## config.mk

```make
export PLATFORM = ihp-sg13g2
export DESIGN_NAME = rggen_apb_bridge_master_flat
export DESIGN_NICKNAME = d
export VERILOG_FILES = /design/src/rtl/rggen_rtl_pkg.sv /design/src/rtl/rggen_apb_if.sv /design/src/rtl/rggen_apb_bridge_timer.sv /design/src/rtl/rggen_apb_bridge_master.sv /design/src/flat_wrapper.sv
export SDC_FILE = /design/constraint.sdc
export NUM_CORES = 1
export LEC_CHECK = 0
export BUFFER_PORTS_ARGS = -buffer_cell sg13g2_buf_2
export CAP_MARGIN = 10
export CELL_PAD_IN_SITES_DETAIL_PLACEMENT = 0
export CELL_PAD_IN_SITES_GLOBAL_PLACEMENT = 2
export CORE_UTILIZATION = 33
export CTS_BUF_LIST = sg13g2_buf_4 sg13g2_buf_8
export DETAILED_ROUTE_END_ITERATION = 6
export PLACE_DENSITY = 0.91
export SYNTH_ARGS = -nofsm -noshare
export SYNTH_HDL_FRONTEND = slang
export SYNTH_SLANG_ARGS = --single-unit
```

## constraint.sdc

```tcl
create_clock -name i_clk -period 1.35 [get_ports i_clk]
set_input_delay 0.27 -clock i_clk [delete_from_list [all_inputs] [get_ports i_clk]]
set_output_delay 0.27 -clock i_clk [all_outputs]
set_load 0.05 [all_outputs]
```

## src/rtl/rggen_rtl_pkg.sv

```systemverilog
// rtl/rggen_rtl_pkg.sv - shared types for the rggen APB bridge
package rggen_rtl_pkg;

  typedef enum logic [1:0] {
    RGGEN_APB_BRIDGE_IDLE,
    RGGEN_APB_BRIDGE_SETUP,
    RGGEN_APB_BRIDGE_ACCESS,
    RGGEN_APB_BRIDGE_RESPONSE
  } rggen_apb_bridge_state_e;

  localparam logic [2:0] RGGEN_APB_PPROT = 3'b000;

endpackage

```

## src/rtl/rggen_apb_if.sv

```systemverilog
// rtl/rggen_apb_if.sv - APB4 signal bundle with requester and completer views
interface rggen_apb_if #(
  parameter int ADDRESS_WIDTH = 16,
  parameter int BUS_WIDTH     = 32
);

  logic                     psel;
  logic                     penable;
  logic [ADDRESS_WIDTH-1:0] paddr;
  logic [2:0]               pprot;
  logic                     pwrite;
  logic [BUS_WIDTH/8-1:0]   pstrb;
  logic [BUS_WIDTH-1:0]     pwdata;
  logic                     pready;
  logic [BUS_WIDTH-1:0]     prdata;
  logic                     pslverr;

  modport master (
    output psel, penable, paddr, pprot, pwrite, pstrb, pwdata,
    input  pready, prdata, pslverr
  );

  modport slave (
    input  psel, penable, paddr, pprot, pwrite, pstrb, pwdata,
    output pready, prdata, pslverr
  );

endinterface

```

## src/rtl/rggen_apb_bridge_timer.sv

```systemverilog
// rtl/rggen_apb_bridge_timer.sv - ACCESS-phase wait-state counter for the APB bridge
module rggen_apb_bridge_timer #(
  parameter int TIMEOUT_CYCLES = 256
)(
  input  logic i_clk,
  input  logic i_rst_n,
  input  logic clear,
  input  logic enable,
  output logic expired
);

  if (TIMEOUT_CYCLES == 0) begin : g_disabled
    logic unused_inputs;
    assign unused_inputs = ^{i_clk, i_rst_n, clear, enable};
    assign expired       = 1'b0;
  end else begin : g_enabled
    localparam int                COUNT_WIDTH = $clog2(TIMEOUT_CYCLES + 1);
    localparam logic [COUNT_WIDTH-1:0] LAST   = COUNT_WIDTH'(TIMEOUT_CYCLES - 1);

    logic [COUNT_WIDTH-1:0] count;

    // expired fires during the wait cycle that brings the count up to the limit
    assign expired = enable && (count == LAST);

    always_ff @(posedge i_clk or negedge i_rst_n) begin
      if (!i_rst_n) begin
        count <= '0;
      end else if (clear) begin
        count <= '0;
      end else if (enable) begin
        count <= count + 1'b1;
      end
    end
  end

endmodule

```

## src/rtl/rggen_apb_bridge_master.sv

```systemverilog
// rtl/rggen_apb_bridge_master.sv - command/response to APB4 requester bridge
module rggen_apb_bridge_master
  import rggen_rtl_pkg::*;
#(
  parameter int ADDRESS_WIDTH  = 16,
  parameter int BUS_WIDTH      = 32,
  parameter int TIMEOUT_CYCLES = 256
)(
  input  logic                     i_clk,
  input  logic                     i_rst_n,
  input  logic                     i_cmd_valid,
  output logic                     o_cmd_ready,
  input  logic                     i_cmd_write,
  input  logic [ADDRESS_WIDTH-1:0] i_cmd_address,
  input  logic [BUS_WIDTH-1:0]     i_cmd_write_data,
  input  logic [BUS_WIDTH/8-1:0]   i_cmd_strobe,
  output logic                     o_rsp_valid,
  input  logic                     i_rsp_ready,
  output logic [BUS_WIDTH-1:0]     o_rsp_read_data,
  output logic                     o_rsp_error,
  output logic                     o_rsp_timeout,
  rggen_apb_if.master              apb_if
);

  localparam int STROBE_WIDTH = BUS_WIDTH / 8;
  localparam int ADDRESS_LSB  = $clog2(STROBE_WIDTH);
  localparam logic [ADDRESS_WIDTH-1:0] ADDRESS_MASK =
    ~ADDRESS_WIDTH'((1 << ADDRESS_LSB) - 1);

  rggen_apb_bridge_state_e  state;
  logic                     cmd_ready;
  logic                     rsp_valid;
  logic [BUS_WIDTH-1:0]     rsp_read_data;
  logic                     rsp_error;
  logic                     rsp_timeout;
  logic                     psel;
  logic                     penable;
  logic                     pwrite;
  logic [ADDRESS_WIDTH-1:0] paddr;
  logic [BUS_WIDTH-1:0]     pwdata;
  logic [STROBE_WIDTH-1:0]  pstrb;
  logic                     timer_clear;
  logic                     timer_enable;
  logic                     timer_expired;
  logic                     access_done;

  assign timer_clear  = (state == RGGEN_APB_BRIDGE_SETUP);
  assign timer_enable = (state == RGGEN_APB_BRIDGE_ACCESS) && !apb_if.pready;
  assign access_done  = apb_if.pready || timer_expired;

  rggen_apb_bridge_timer #(
    .TIMEOUT_CYCLES (TIMEOUT_CYCLES)
  ) u_timer (
    .i_clk   (i_clk),
    .i_rst_n (i_rst_n),
    .clear   (timer_clear),
    .enable  (timer_enable),
    .expired (timer_expired)
  );

  always_ff @(posedge i_clk or negedge i_rst_n) begin
    if (!i_rst_n) begin
      state         <= RGGEN_APB_BRIDGE_IDLE;
      cmd_ready     <= 1'b1;
      rsp_valid     <= 1'b0;
      rsp_read_data <= '0;
      rsp_error     <= 1'b0;
      rsp_timeout   <= 1'b0;
      psel          <= 1'b0;
      penable       <= 1'b0;
      pwrite        <= 1'b0;
      paddr         <= '0;
      pwdata        <= '0;
      pstrb         <= '0;
    end else begin
      case (state)
        RGGEN_APB_BRIDGE_IDLE: begin
          // APB address/data registers double as the latched command
          if (i_cmd_valid) begin
            state     <= RGGEN_APB_BRIDGE_SETUP;
            cmd_ready <= 1'b0;
            psel      <= 1'b1;
            paddr     <= i_cmd_address & ADDRESS_MASK;
            pwrite    <= i_cmd_write;
            pwdata    <= i_cmd_write ? i_cmd_write_data : '0;
            pstrb     <= i_cmd_write ? i_cmd_strobe : '0;
          end
        end
        RGGEN_APB_BRIDGE_SETUP: begin
          state   <= RGGEN_APB_BRIDGE_ACCESS;
          penable <= 1'b1;
        end
        RGGEN_APB_BRIDGE_ACCESS: begin
          if (access_done) begin
            state     <= RGGEN_APB_BRIDGE_RESPONSE;
            psel      <= 1'b0;
            penable   <= 1'b0;
            rsp_valid <= 1'b1;
          end
          // a completer answer wins over a coincident timeout
          if (apb_if.pready) begin
            rsp_read_data <= pwrite ? '0 : apb_if.prdata;
            rsp_error     <= apb_if.pslverr;
            rsp_timeout   <= 1'b0;
          end else if (timer_expired) begin
            rsp_read_data <= '0;
            rsp_error     <= 1'b1;
            rsp_timeout   <= 1'b1;
          end
        end
        RGGEN_APB_BRIDGE_RESPONSE: begin
          if (i_rsp_ready) begin
            state     <= RGGEN_APB_BRIDGE_IDLE;
            rsp_valid <= 1'b0;
            cmd_ready <= 1'b1;
          end
        end
        default: begin
          state <= RGGEN_APB_BRIDGE_IDLE;
        end
      endcase
    end
  end

  assign o_cmd_ready     = cmd_ready;
  assign o_rsp_valid     = rsp_valid;
  assign o_rsp_read_data = rsp_read_data;
  assign o_rsp_error     = rsp_error;
  assign o_rsp_timeout   = rsp_timeout;

  assign apb_if.psel    = psel;
  assign apb_if.penable = penable;
  assign apb_if.paddr   = paddr;
  assign apb_if.pprot   = RGGEN_APB_PPROT;
  assign apb_if.pwrite  = pwrite;
  assign apb_if.pstrb   = pstrb;
  assign apb_if.pwdata  = pwdata;

endmodule
```

## src/flat_wrapper.sv

```systemverilog
// flat-port wrapper written by rule: the top's interface ports become plain ports
module rggen_apb_bridge_master_flat import rggen_rtl_pkg::*;
#(
  parameter int ADDRESS_WIDTH  = 16,
  parameter int BUS_WIDTH      = 32,
  parameter int TIMEOUT_CYCLES = 256
)
  (i_clk, i_rst_n, i_cmd_valid, o_cmd_ready, i_cmd_write, i_cmd_address, i_cmd_write_data, i_cmd_strobe, o_rsp_valid, i_rsp_ready, o_rsp_read_data, o_rsp_error, o_rsp_timeout, apb_if_psel, apb_if_penable, apb_if_paddr, apb_if_pprot, apb_if_pwrite, apb_if_pstrb, apb_if_pwdata, apb_if_pready, apb_if_prdata, apb_if_pslverr);
  rggen_apb_if #(.ADDRESS_WIDTH(ADDRESS_WIDTH), .BUS_WIDTH(BUS_WIDTH)) apb_if_i ();
  input  logic i_clk;
  input  logic i_rst_n;
  input  logic i_cmd_valid;
  output logic o_cmd_ready;
  input  logic i_cmd_write;
  input  logic [ADDRESS_WIDTH-1:0] i_cmd_address;
  input  logic [BUS_WIDTH-1:0] i_cmd_write_data;
  input  logic [BUS_WIDTH/8-1:0] i_cmd_strobe;
  output logic o_rsp_valid;
  input  logic i_rsp_ready;
  output logic [BUS_WIDTH-1:0] o_rsp_read_data;
  output logic o_rsp_error;
  output logic o_rsp_timeout;
  output wire logic [$bits(apb_if_i.psel)-1:0] apb_if_psel;
  output wire logic [$bits(apb_if_i.penable)-1:0] apb_if_penable;
  output wire logic [$bits(apb_if_i.paddr)-1:0] apb_if_paddr;
  output wire logic [$bits(apb_if_i.pprot)-1:0] apb_if_pprot;
  output wire logic [$bits(apb_if_i.pwrite)-1:0] apb_if_pwrite;
  output wire logic [$bits(apb_if_i.pstrb)-1:0] apb_if_pstrb;
  output wire logic [$bits(apb_if_i.pwdata)-1:0] apb_if_pwdata;
  input wire logic [$bits(apb_if_i.pready)-1:0] apb_if_pready;
  input wire logic [$bits(apb_if_i.prdata)-1:0] apb_if_prdata;
  input wire logic [$bits(apb_if_i.pslverr)-1:0] apb_if_pslverr;
  assign apb_if_psel = apb_if_i.psel;
  assign apb_if_penable = apb_if_i.penable;
  assign apb_if_paddr = apb_if_i.paddr;
  assign apb_if_pprot = apb_if_i.pprot;
  assign apb_if_pwrite = apb_if_i.pwrite;
  assign apb_if_pstrb = apb_if_i.pstrb;
  assign apb_if_pwdata = apb_if_i.pwdata;
  assign apb_if_i.pready = apb_if_pready;
  assign apb_if_i.prdata = apb_if_prdata;
  assign apb_if_i.pslverr = apb_if_pslverr;
  rggen_apb_bridge_master #(.ADDRESS_WIDTH(ADDRESS_WIDTH), .BUS_WIDTH(BUS_WIDTH), .TIMEOUT_CYCLES(TIMEOUT_CYCLES)) u_core (.i_clk(i_clk), .i_rst_n(i_rst_n), .i_cmd_valid(i_cmd_valid), .o_cmd_ready(o_cmd_ready), .i_cmd_write(i_cmd_write), .i_cmd_address(i_cmd_address), .i_cmd_write_data(i_cmd_write_data), .i_cmd_strobe(i_cmd_strobe), .o_rsp_valid(o_rsp_valid), .i_rsp_ready(i_rsp_ready), .o_rsp_read_data(o_rsp_read_data), .o_rsp_error(o_rsp_error), .o_rsp_timeout(o_rsp_timeout), .apb_if(apb_if_i));
endmodule
```

## ihp-sg13g2_excerpts/config.mk

```make
# Excerpt of ihp-sg13g2/config.mk
# The design's config.mk overrides what is set with ?=.
export DONT_USE_CELLS += \
sg13g2_lgcp_1 \
sg13g2_sighold \
sg13g2_slgcp_1 \
sg13g2_dfrbp_2
export MIN_ROUTING_LAYER    ?= Metal2
export MAX_ROUTING_LAYER    ?= Metal5
```

## ihp-sg13g2_excerpts/tech.lef

```lef
# Excerpt of ihp-sg13g2/lef/sg13g2_tech.lef
LAYER Metal2
  TYPE ROUTING ;
  DIRECTION VERTICAL ;
  PITCH 0.48 ;
  WIDTH 0.20 ;
END Metal2
LAYER Metal3
  TYPE ROUTING ;
  DIRECTION HORIZONTAL ;
  PITCH 0.42 ;
  WIDTH 0.20 ;
END Metal3
LAYER Metal4
  TYPE ROUTING ;
  DIRECTION VERTICAL ;
  PITCH 0.48 ;
  WIDTH 0.20 ;
END Metal4
LAYER Metal5
  TYPE ROUTING ;
  DIRECTION HORIZONTAL ;
  PITCH 0.42 ;
  WIDTH 0.20 ;
END Metal5
# Excerpt of ihp-sg13g2/lef/sg13g2_stdcell.lef
SITE CoreSite
  CLASS CORE ;
  SIZE 0.48 BY 3.78 ;
END CoreSite
```

## ihp-sg13g2_excerpts/setRC.tcl

```tcl
# Excerpt of ihp-sg13g2/setRC.tcl
# Resistance in kohm and capacitance in pF, per um of wire. Final timing uses extracted values instead.
set_layer_rc -layer Metal2 -resistance 2.53519E-03 -capacitance 1.69121E-04
set_layer_rc -layer Metal3 -resistance 1.54329E-03 -capacitance 1.82832E-04
set_layer_rc -layer Metal4 -resistance 6.31424E-04 -capacitance 1.66454E-04
set_layer_rc -layer Metal5 -resistance 6.84051E-04 -capacitance 8.57431E-05
set_wire_rc -signal -resistance 2.07259E-03 -capacitance 1.73072E-04
set_wire_rc -clock -resistance 2.48603E-03 -capacitance 1.44812E-04
```

## ihp-sg13g2_excerpts/cells.lib

```liberty
/* Excerpt of the cell library that the flow read, with its values unchanged. Cells: for some kinds
   of gate, the type with the most total area after synthesis of the first run. Some cells of the
   worst setup path after synthesis of the first run are included. Delay tables are given for some
   arcs of that path, cut to the rows and columns near its slews and loads. The other tables are
   samples, cut to their first index points. Other cells, attributes and tables are omitted. */
/* ihp-sg13g2/lib/sg13g2_stdcell_typ_1p20V_25C.lib */
library (sg13g2_stdcell_typ_1p20V_25C) {
  delay_model : table_lookup;
  capacitive_load_unit (1,pf);
  leakage_power_unit : "1pW";
  time_unit : "1ns";
  voltage_unit : "1V";
  input_threshold_pct_fall : 50;
  input_threshold_pct_rise : 50;
  nom_temperature : 25;
  nom_voltage : 1.2;
  output_threshold_pct_fall : 50;
  output_threshold_pct_rise : 50;
  slew_lower_threshold_pct_fall : 20;
  slew_lower_threshold_pct_rise : 20;
  slew_upper_threshold_pct_fall : 80;
  slew_upper_threshold_pct_rise : 80;
  operating_conditions (sg13g2_stdcell_typ_1p20V_25C) {
    process : 1;
    temperature : 25;
    voltage : 1.2;
  }
  lu_table_template (TIMING_DELAY_7x7ds1) {
    variable_1 : input_net_transition;
    variable_2 : total_output_net_capacitance;
  }
  power_lut_template (passive_POWER_7x1ds1) {
    variable_1 : input_transition_time;
  }
  cell (sg13g2_a21o_1) {
    area : 12.7008;
    cell_leakage_power : 158.296;
    pin (X) {
      direction : "output";
      function : "((A1*A2)+B1)";
      max_capacitance : 0.3;
    }
    pin (A1) {
      direction : "input";
      capacitance : 0.00271758;
    }
    pin (A2) {
      direction : "input";
      capacitance : 0.00280734;
    }
    pin (B1) {
      direction : "input";
      capacitance : 0.00263163;
    }
  }
  cell (sg13g2_and2_1) {
    area : 9.072;
    cell_leakage_power : 137.61;
    pin (X) {
      direction : "output";
      function : "(A*B)";
      max_capacitance : 0.3;
    }
    pin (A) {
      direction : "input";
      capacitance : 0.00254256;
    }
    pin (B) {
      direction : "input";
      capacitance : 0.00253612;
    }
  }
  cell (sg13g2_buf_4) {
    area : 14.5152;
    pin (X) {
      direction : "output";
      function : "A";
      max_capacitance : 1.2;
      timing () {
        related_pin : "A";
        timing_sense : positive_unate;
        timing_type : combinational;
        cell_fall (TIMING_DELAY_7x7ds1) {
          index_1 ("0.0186, 0.0966");
          index_2 ("0.001, 0.0936, 0.156");
          values ( \
            "0.0624446, 0.126646, 0.162059", \
            "0.0998451, 0.165055, 0.200625" \
          );
        }
      }
    }
    pin (A) {
      direction : "input";
      capacitance : 0.00370215;
    }
  }
  cell (sg13g2_dfrbpq_1) {
    area : 48.9888;
    cell_leakage_power : 510.516;
    pin (Q) {
      direction : "output";
      function : "IQ";
      max_capacitance : 0.3;
      timing () {
        related_pin : "CLK";
        timing_sense : non_unate;
        timing_type : rising_edge;
        cell_rise (TIMING_DELAY_7x7ds1) {
          index_1 ("0.0186, 0.0966");
          index_2 ("0.001, 0.0234");
          values ( \
            "0.156312, 0.221556", \
            "0.193883, 0.259702" \
          );
        }
      }
    }
    pin (CLK) {
      direction : "input";
      capacitance : 0.00276968;
      internal_power () {
        rise_power (passive_POWER_7x1ds1) {
          index_1 ("0.0186, 0.0966, 0.174");
          values ( \
            "0.0110468, 0.0106605, 0.0106869" \
          );
        }
      }
    }
    pin (D) {
      direction : "input";
      capacitance : 0.00141962;
    }
    pin (RESET_B) {
      direction : "input";
      capacitance : 0.00508666;
    }
    ff (IQ,IQN) {
      clear : "RESET_B'";
      clocked_on : "CLK";
      next_state : "D";
    }
  }
  cell (sg13g2_nand3_1) {
    area : 9.072;
    cell_leakage_power : 87.1848;
    pin (Y) {
      direction : "output";
      function : "!(A*B*C)";
      max_capacitance : 0.3;
    }
    pin (A) {
      direction : "input";
      capacitance : 0.00287977;
    }
    pin (B) {
      direction : "input";
      capacitance : 0.00300949;
    }
    pin (C) {
      direction : "input";
      capacitance : 0.00297917;
    }
  }
  cell (sg13g2_nand4_1) {
    area : 10.8864;
    pin (Y) {
      direction : "output";
      function : "!(A*B*C*D)";
      max_capacitance : 0.3;
      timing () {
        related_pin : "B";
        timing_sense : negative_unate;
        timing_type : combinational;
        cell_fall (TIMING_DELAY_7x7ds1) {
          index_1 ("0.0186, 0.0966");
          index_2 ("0.001, 0.0234");
          values ( \
            "0.0712232, 0.249198", \
            "0.0971045, 0.281225" \
          );
        }
      }
    }
    pin (A) {
      direction : "input";
      capacitance : 0.00287103;
    }
    pin (B) {
      direction : "input";
      capacitance : 0.00301034;
    }
    pin (C) {
      direction : "input";
      capacitance : 0.00302907;
    }
    pin (D) {
      direction : "input";
      capacitance : 0.00299934;
    }
  }
  cell (sg13g2_nor4_2) {
    area : 21.7728;
    pin (Y) {
      direction : "output";
      function : "!(A+B+C+D)";
      max_capacitance : 0.6;
      timing () {
        related_pin : "B";
        timing_sense : negative_unate;
        timing_type : combinational;
        cell_rise (TIMING_DELAY_7x7ds1) {
          index_1 ("0.174, 0.3294, 0.6408");
          index_2 ("0.001, 0.0468");
          values ( \
            "0.148284, 0.429142", \
            "0.171035, 0.469407", \
            "0.198486, 0.541047" \
          );
        }
      }
    }
    pin (A) {
      direction : "input";
      capacitance : 0.00575888;
    }
    pin (B) {
      direction : "input";
      capacitance : 0.00571716;
    }
    pin (C) {
      direction : "input";
      capacitance : 0.00567206;
    }
    pin (D) {
      direction : "input";
      capacitance : 0.00553397;
    }
  }
  cell (sg13g2_o21ai_1) {
    area : 9.072;
    cell_leakage_power : 126.64;
    pin (Y) {
      direction : "output";
      function : "!((A1+A2)*B1)";
      max_capacitance : 0.3;
      timing () {
        related_pin : "A2";
        timing_sense : negative_unate;
        timing_type : combinational;
        cell_fall (TIMING_DELAY_7x7ds1) {
          index_1 ("0.0966, 0.174, 0.3294");
          index_2 ("0.001, 0.0234");
          values ( \
            "0.0625656, 0.168741", \
            "0.0752713, 0.197652", \
            "0.0903018, 0.244209" \
          );
        }
      }
    }
    pin (A1) {
      direction : "input";
      capacitance : 0.00337155;
    }
    pin (A2) {
      direction : "input";
      capacitance : 0.0033406;
    }
    pin (B1) {
      direction : "input";
      capacitance : 0.00320963;
    }
  }
}
```

[After elaboration in Yosys (flattened, before gate mapping)]
Index checks and enable logic that the tools add are counted.
Word-level totals
  register bits after elaboration: 100
  input bits: 91
  output and inout bits: 94
  word-level logic and storage cells: 63
Operators by class
  $add $sub $neg: 1
  equal/unequal tests: 7
  muxes and demuxes: 24
  reductions and logical operators: 18
Operators with widths (number)
  $mux 32: 4
  $mux 9: 2
  $reduce_and 3->1: 4
  $reduce_bool 2->1: 6
  $add 9x1->9 const B: 1
  $eq 9x8->1 const B: 1
  $mux 1: 9
  $pmux 1 s2: 4
  $pmux 2 s4: 1
  $mux 2: 3
  $reduce_and 2->1: 3
  $eq 2x2->1 const B: 2
  $mux 4: 1
  $ne 2x2->1 const B: 2
  $eq 2x1->1 const B: 1
  $logic_and 1x1->1: 2
  $logic_not 2->1: 1
  $ne 2x1->1 const B: 1
  $logic_not 1->1: 1
  $logic_or 1x1->1: 1

[Logic depth before layout (Yosys ltp)]
Gate-level depths: netlist of the first run.
  word-level depth: 6
  mapped depth: 7
  mapped depth without buffers: 4

[Cells and area by module]
From an unflattened synthesis of the first run, not the netlist that was laid out.
Unflattened totals
  cell total of the unflattened synthesis: 338
  area total of the unflattened synthesis: 8046.8 µm²
By module, submodules not included
  rggen_apb_bridge_master: times used 1, cells an instance 293, area each 7234.0 µm², seq. area each 4458.0 µm²
  rggen_apb_bridge_timer: times used 1, cells an instance 45, area each 812.9 µm², seq. area each 440.9 µm²

[Worst setup path before layout of the first run]
OpenSTA, ideal clock, no wires.
  path kind: flip-flop to flip-flop
  start point: register u_core.u_timer.g_enabled.count[3]
  end point: register u_core.rsp_read_data[0] (netlist: u_core.o_rsp_read_data[0])
  library setup time: 0.119 ns
  data arrival time: 1.019 ns
  required time: 1.231 ns
  slack: 0.211 ns
  cell stages (with the launch flop): 7
  buffers on the path: 2
  period minus slack after synthesis: 1.139 ns
  cell sequence: dfrbpq_1 > nand4_1 > nor4_2 > o21ai_1 > buf_4 > buf_8 > a21o_1
Between the ends
  longest elaborated chain between the ends: 4
RTL lines
  start: declaration: line rggen_apb_bridge_timer.sv:20  | logic [COUNT_WIDTH-1:0] count;
  start signal: assignment: line rggen_apb_bridge_timer.sv:31  | count <= count + 1'b1;
  $eq 9x8->1: line rggen_apb_bridge_timer.sv:23  | assign expired = enable && (count == LAST);
  $logic_and 1x1->1: line rggen_apb_bridge_timer.sv:23
  $reduce_bool 2->1 (no line)
  $reduce_and 2->1 (no line)
  end signal: assignment: line rggen_apb_bridge_master.sv:102  | rsp_read_data <= pwrite ? '0 : apb_if.prdata;
  end: declaration: line rggen_apb_bridge_master.sv:33  | logic [BUS_WIDTH-1:0] rsp_read_data;
Every way passes these cells.
A chain may end at the register's enable or synchronous reset.

[Worst setup path in the final report of the first run]
Same ends and word-level chain as after synthesis.

[The excerpt's cells in the synthesized netlist of the first run]
Cells by type
  dfrbpq_1: number 100, area of all instances 4898.9 µm²
  o21ai_1: number 50, area of all instances 453.6 µm²
  a21o_1: number 34, area of all instances 431.8 µm²
  nand3_1: number 38, area of all instances 344.7 µm²
  and2_1: number 33, area of all instances 299.4 µm²
  nor4_2: number 1, area of all instances 21.8 µm²
  buf_4: number 1, area of all instances 14.5 µm²
  nand4_1: number 1, area of all instances 10.9 µm²
  types not in the excerpt (20): number 148, area of all instances 1318.9 µm²
  all cells: number 406, area of all instances 7794.5 µm²

[Slew, load and delay along the worst setup path after synthesis of the first run]
OpenSTA, ideal clock, no wires.
Start of the path
  path kind: flip-flop to flip-flop
  launch clock arrival: 0.0000 ns
Arcs
  dfrbpq_1: pins CLK -> Q, edge in and out rise -> rise, input slew 0.0000 ns, fanout 6, output load 0.0183 pF, cell delay 0.1977 ns, output arrival 0.1977 ns
  nand4_1: pins B -> Y, edge in and out rise -> fall, input slew 0.0837 ns, fanout 5, output load 0.0178 pF, cell delay 0.2303 ns, output arrival 0.4280 ns
  nor4_2: pins B -> Y, edge in and out fall -> rise, input slew 0.2280 ns, fanout 3, output load 0.0095 pF, cell delay 0.2095 ns, output arrival 0.6375 ns
  o21ai_1: pins A2 -> Y, edge in and out rise -> fall, input slew 0.1546 ns, fanout 1, output load 0.0036 pF, cell delay 0.0855 ns, output arrival 0.7230 ns
  buf_4: pins A -> X, edge in and out fall -> fall, input slew 0.0485 ns, fanout 9, output load 0.0418 pF, cell delay 0.1053 ns, output arrival 0.8282 ns
  buf_8: pins A -> X, edge in and out fall -> fall, input slew 0.0468 ns, fanout 10, output load 0.0276 pF, cell delay 0.0859 ns, output arrival 0.9142 ns
  a21o_1: pins A2 -> X, edge in and out fall -> fall, input slew 0.0268 ns, fanout 1, output load 0.0014 pF, cell delay 0.1051 ns, output arrival 1.0192 ns
At the end point
  data arrival time: 1.0192 ns
  required time: 1.2306 ns
  slack: 0.2113 ns

==> results of run 1 <==
==> registers in the layout, summed over array words and instances, names as in the netlist <==
name,count
u_core.apb_if.pwdata,32
u_core.o_rsp_read_data,32
u_core.apb_if.paddr,14
u_core.u_timer.g_enabled.count,9
u_core.apb_if.pstrb,4
u_core.state,2
u_core.apb_if.penable,1
u_core.apb_if.psel,1
u_core.apb_if.pwrite,1
u_core.o_cmd_ready,1
u_core.o_rsp_error,1
u_core.o_rsp_timeout,1
u_core.o_rsp_valid,1
==> cells in the mapped netlist <==
library cell	instances	area (um2)
o21ai_1	50	454
mux2_1	15	272
inv_2	1	7.26
and2_1	33	299
nand2_1	10	72.6
and3_1	1	12.7
buf_2	4	36.3
a221oi_1	1	14.5
a22oi_1	5	54.2
nor3_2	1	16.3
nand2b_1	2	18.1
nor2_2	1	10.9
a21oi_1	10	90.7
nand4_1	1	10.9
inv_1	45	245
nand3_1	38	345
buf_4	1	14.5
nor2b_1	2	18.1
a21o_1	34	432
dfrbpq_1	100	4900
nor4_2	1	21.8
buf_1	22	160
nor4_1	5	54.4
nor2_1	10	72.6
nor3_1	8	72.6
nand3b_1	1	12.7
buf_8	3	70.8
tielo	1	7.26
==> path summary, 6_finish.rpt <==
path,end,slack [ns],depth (start not counted)
max,u_core.o_rsp_read_data[0],0.11,6
min,u_core.apb_if.pwdata[6],0.21,3
max reg2reg,u_core.o_rsp_read_data[0],0.11,6
min reg2reg,u_core.apb_if.penable,0.29,2
max in group asynchronous,u_core.o_rsp_read_data[27],0.65,3
min in group asynchronous,u_core.apb_if.paddr[11],0.38,2
==> worst min-delay path: stages <==
cell and delay [ns]:
buf_2 0.06, nand3_1 0.04, o21ai_1 0.04
==> cell type report <==
class,count,area (um2),share of cell area
Clock inverter,12,65.3,0.00641
Tie cell,5,36.3,0.00356
Timing Repair Buffer,246,2180,0.214
Sequential cell,100,4900,0.481
Multi-Input combinational cell,229,2360,0.231
Clock buffer,17,401,0.0394
Inverter,46,252,0.0248
==> per-stage QoR <==
stage	total power, W	instance area, um2	utilization	std cells	hold slack (ns)
after detailed placement	0.0103	9720	0.420	626	0.282
after floorplan	0.00887	7820	-	410	0.277
after global placement	0.0102	9710	0.420	625	0.272
after CTS	0.0121	10200	0.440	655	0.184
final	0.0119	10200	0.440	655	0.208
after global routing	0.0125	10200	0.440	655	0.189
==> cells by family (layout without fill, tap and decap cells) <==
group,after synthesis,in the layout,share of synthesized area
other,1,5,0.000931
and+or+nand+nor,114,114,0.133
buffers and inverters,76,321,0.0684
muxes,15,15,0.0349
DFF,100,100,0.629
AOI/OAI and AO/OA,100,100,0.134
==> power by group <==
group	switching [W]	internal (W)
registers	0.000414	0.00561
clock network	0.000751	0.000945
logic	0.00284	0.00138
total	0.00400	0.00793
==> metal layers <==
layer	vias to the layer above	wire length (um)	global-route usage
Metal1	1923	-	-
Metal2	1614	9670	0.168
Metal3	22	8080	0.112
Metal4	0	74	0
Metal5	-	0	0
==> results.yml, run 1 <==
worst_hold_path:
  hp-start: "i_cmd_write_data[6]"
  hold_path.class: "primary input to flip-flop"
power_and_ir_drop:
  leakage_nw: 871
  p_per_area_nw_per_um2: 1170
  ir_drop_mv: 16.7
final_layout:
  final_cell_mix: "buf_2, dfrbpq_1, inv_1"
  area_growth_pct: 30.7
  fillers: 1398
  drive_gt1_frac: 0.328
  fin_nets: 736
  final_common_cell: "buf_2"
  n_antenna_cell: 0
timing:
  finalHoldViolCount: 0
  setup_ws_ns: 0.109
  fin_crit_ns: 1.24
  relSlewSlack: 0.877
  post-route-period-util: 0.919
  drv_fanout: 1
  setup_viol: 0
  grt_setup_unrepaired: "no"
  fmax_ghz: 0.806
  finalClockSkew_ns: 0.00268
  setup_tns_ns: 0
  finalMaxSlewViolations: 0
  worst_pin_slew_ns: 0.309
clock_network:
  ctsResizeCount: 0
  cts_tree: "built"
  clk_pin_slew_worst_paths_ns: 0.03
  numClockSinks: 100
  cts_root_buf: "buf_8"
  h-tree-depth: 4
  cts_buffer_depth: 2
  cts_hold_buf: 0
  clkLatencyLatePin_ns: 0.23
  cts_setup_buffers: 0
  cts_buffers: 17
routing:
  drc: 0
  drt-total-wl_mm: 17.8
  ant_nets: 0
  via_per_inst: 5.43
  first_pass_iters: 4
  post_drt_wl_per_cell_um: 27.2
  drt_iter0_markers: 128
  vias: 3559
die:
  taps: 0
  start_util: 0.337
  die-area_um2: 35600
  core-area_um2: 23200
  fp.dieW_um: 189
  die_y_um: 189
  rows: 40
  io_pins: 185
yosys:
  synth_seq_cells: 100
  yosysWarnings: 1
  ys_types: 28
  syn_area_per_cell_um2: 19.2
  ys_seq_area_frac: 0.629
  synth_area_um2: 7790
  netlist_instances: 406
grt:
  gr-total-overflow: 0
  grt_pass1_vias: 4006
  grt_max_degree: 17
  antenna_found_initial: 0
  grt_use_total: 0.0684
  grt_pass1_wl_mm: 27.9
run:
  maxCapViolCount: 0
worst_setup_path:
  worst_setup_path_end_kind: "flip-flop"
  cp_cell_sequence: "nand4_1, nor4_2, o21ai_1, buf_4, buf_1, a21o_1"
  crit_slowest_cell: "dfrbpq_1"
  cp_top_family: "simple AND/OR/NAND/NOR gates"
  path_buf_inv: 2
  required_ns: 1.46
  crit_start: "u_core.u_timer.g_enabled.count[3]"
  critPathKind: "flip-flop to flip-flop"
  cp_max_fo: 8
  critPathMaxStageDelay_ns: 0.23
  worstPathArrival_ns: 1.35
  r2r-start: "u_core.u_timer.g_enabled.count[3]"
  crit_path_start_kind: "flip-flop"
placement:
  gp_congestion: 0.563
  place_ws_ns: 0.0335
  port_buffers: 177
  dp_hpwl_mm: 14.6
status:
  failed_checks: "fanout limit"
  status: "complete, but fails checks"
(Power assumes the default switching activity.)
==> run 2: changes to the inputs <==
--- a/config.mk
+++ b/config.mk
@@ -5,14 +5,15 @@
 export SDC_FILE = /design/constraint.sdc
 export NUM_CORES = 1
 export LEC_CHECK = 0
+export ABC_AREA = 1
 export BUFFER_PORTS_ARGS = -buffer_cell sg13g2_buf_2
 export CAP_MARGIN = 10
 export CELL_PAD_IN_SITES_DETAIL_PLACEMENT = 0
 export CELL_PAD_IN_SITES_GLOBAL_PLACEMENT = 2
-export CORE_UTILIZATION = 33
+export CORE_UTILIZATION = 32
 export CTS_BUF_LIST = sg13g2_buf_4 sg13g2_buf_8
 export DETAILED_ROUTE_END_ITERATION = 6
-export PLACE_DENSITY = 0.91
+export PLACE_DENSITY = 0.86
 export SYNTH_ARGS = -nofsm -noshare
 export SYNTH_HDL_FRONTEND = slang
 export SYNTH_SLANG_ARGS = --single-unit
==> results.yml, run 2 <==
die:
  die_y_um: 192
  start_util: 0.326
  core-area_um2: 24300
  fp.dieW_um: 192
  die-area_um2: 36900
  taps: 0
  io_pins: 185
  rows: 41
power_and_ir_drop:
  p_per_area_nw_per_um2: 1220
  swShare: 0.352
  power_switching_w: 0.00438
  internal-power_w: 0.00805
  leakage_nw: 934
  pwr-share-clk: 0.136
  combPwrFrac: 0.365
  p_seq_frac: 0.499
  ir_drop_mv: 14.1
timing:
  fin_crit_ns: 1.22
  setup_viol: 0
  holdWs_ns: 0.209
  finalClockSkew_ns: 0.00722
  grt_setup_unrepaired: "no"
  post-route-period-util: 0.901
  worst_pin_slew_ns: 0.233
  fmax_ghz: 0.822
  finalHoldViolCount: 0
  finalMaxSlewViolations: 0
  setup_tns_ns: 0
  drv_fanout: 1
  relSlewSlack: 0.907
yosys:
  ys_seq_area_frac: 0.621
  synth_common_cells: "dfrbpq_1, nand2_1, inv_1"
  synth_area_um2: 7890
  syn_area_per_cell_um2: 18.1
  netlist_instances: 437
  ys_top_cells_by_area: "dfrbpq_1, nand2_1, nand3_1"
  synth_seq_cells: 100
  dominantRegCellSynth: "dfrbpq_1"
  synth_largest_area_cell: "dfrbpq_1"
  yosysMostFrequentCell: "dfrbpq_1"
  synth_top_area_share: 0.621
  ys_types: 23
  yosysWarnings: 1
final_layout:
  final_common_cell: "buf_2"
  fin_nets: 762
  final_cells: 681
  n_antenna_cell: 0
  final_cell_mix: "buf_2, dfrbpq_1, nand2_1"
  drive_gt1_frac: 0.320
  area_growth_pct: 29.1
  final_util: 0.420
clock_network:
  cts_root_buf: "buf_8"
  cts_buffers: 17
  cts_buffer_depth: 2
  cts_tree: "built"
  numClockSinks: 100
  h-tree-depth: 4
  clkLatencyLatePin_ns: 0.23
  clk_pin_slew_worst_paths_ns: 0.03
worst_setup_path:
  crit_slowest_cell: "dfrbpq_1"
  crit_path_start_kind: "flip-flop"
  worstPathArrival_ns: 1.32
  critPathMaxStageDelay_ns: 0.22
  cp_cell_sequence: "nand2_2, nor3_2, buf_1, nand3_1, nor2b_1, nand3_1, nand2_1, nand2_1, nand2_1, nand2_1"
  required_ns: 1.46
  cp_top_family: "simple AND/OR/NAND/NOR gates"
  worst_setup_path_end_kind: "flip-flop"
  path_buf_inv: 1
  critPathKind: "flip-flop to flip-flop"
  cp_max_fo: 4
  crit_top_cell: "nand2_1"
routing:
  drt_iter0_markers: 161
  vias: 3660
  first_pass_iters: 6
  post_drt_wl_per_cell_um: 27.4
  ant_nets: 0
  metal2_length_mm: 9.34
  drt-total-wl_mm: 18.7
  via_per_inst: 5.37
  route.metal3.wl_mm: 9.14
  drc: 0
  dr_wl_metal4_um: 185
placement:
  gp_congestion: 0.597
  placed_cells: 650
  port_buffers: 177
  dp_hpwl_mm: 15.3
run:
  maxCapViolCount: 0
grt:
  gr-total-overflow: 0
  grt_use_total: 0.0676
  grt_pass1_wl_mm: 28.1
  grt_max_degree: 17
  antenna_found_initial: 0
  grt_pass1_vias: 4085
status:
  failed_checks: "fanout limit"
  status: "complete, but fails checks"
worst_hold_path:
  hold_path.class: "primary input to flip-flop"
-- run 2: cell count changes after synthesis, moves of 4 or more --
| cell | previous run | this run |
|---|---|---|
| nand3_1 | 38 | 44 |
| inv_1 | 45 | 53 |
| and2_1 | 33 | 0 |
| a21oi_1 | 10 | 4 |
| nor4_1 | 5 | 0 |
| a21o_1 | 34 | 0 |
| nor2_1 | 10 | 6 |
| nand4_1 | 1 | 33 |
| nand2_1 | 10 | 88 |
| nor3_1 | 8 | 3 |
| a22oi_1 | 5 | 1 |
| o21ai_1 | 50 | 44 |
-- run 2: logic make-up after synthesis --
logic type,share of synthesized area
AOI/OAI and AO/OA,0.0565
muxes,0.0322
other,0.000919
buffers and inverters,0.0860
and+or+nand+nor,0.202
DFF,0.621
xor gates and xnor gates,0.00184
-- run 2: power groups by stage --
stage / Sequential, W / Clock (W) / Combinational (W)
CTS: 0.00623 / 0.00174 / 0.00460
floorplan: 0.00810 / 0 / 0.00112
global placement: 0.00624 / 0 / 0.00455
finish: 0.00621 / 0.00169 / 0.00454
global route: 0.00632 / 0.00184 / 0.00485
detailed placement: 0.00626 / 0 / 0.00461
-- run 2: stage by stage --
| step | total power [W] | area, um2 | worst slack, ns |
|---|---|---|---|
| 4_1_cts | 0.0126 | 10200 | 0.0962 |
| 3_3_place_gp | 0.0108 | 9700 | 0.141 |
| 2_1_floorplan | 0.00921 | 7920 | 0.250 |
| 6_report | 0.0124 | 10200 | 0.134 |
| 3_5_place_dp | 0.0109 | 9710 | 0.107 |
| 5_1_grt | 0.0130 | 10200 | 0.0175 |
-- run 2: layout make-up --
type	count	area (um2)
fill	1510	14100
sequential	100	4900
multi-input combinational	249	2310
timing repair buffer	244	2190
clock buffer	17	401
inverter	54	296
clock inverter	12	65.3
tie	5	36.3
-- run 2: metal layers --
layer	GRT usage	share of wire	vias to the layer above
Metal1	-	-	1985
Metal2	0.156	0.50	1637
Metal3	0.118	0.49	38
Metal4	0.000485	0.0099	0
Metal5	0	0	-
-- run 2: repair_timing --
item | in CTS | in global routing
hold buffers | 0 | 0
setup buffers | 0 | 2
setup endpoints to repair | 0 | 5
resized for setup | 0 | 1
-- run 2: path summary, 6_finish.rpt --
| check | cells after the start | from | slack (ns) | end |
|---|---|---|---|---|
| max reg2reg | 10 | u_core.u_timer.g_enabled.count[0] | 0.13 | u_core.apb_if.psel |
| min reg2reg | 2 | u_core.apb_if.pwdata[28] | 0.29 | u_core.apb_if.pwdata[28] |
| max | 10 | u_core.u_timer.g_enabled.count[0] | 0.13 | u_core.apb_if.psel |
| max in group asynchronous | 3 | i_rst_n | 0.65 | u_core.o_rsp_read_data[29] |
| min | 3 | i_cmd_write_data[5] | 0.21 | u_core.apb_if.pwdata[5] |
| min in group asynchronous | 1 | i_rst_n | 0.31 | u_core.apb_if.pwdata[2] |
-- run 2: worst register-to-register path: cells and delay by family (launching register included) --
kind / cells / stage delay, ns
buf+inv: 1 / 0.12
flops: 1 / 0.22
simple gates: 9 / 0.76
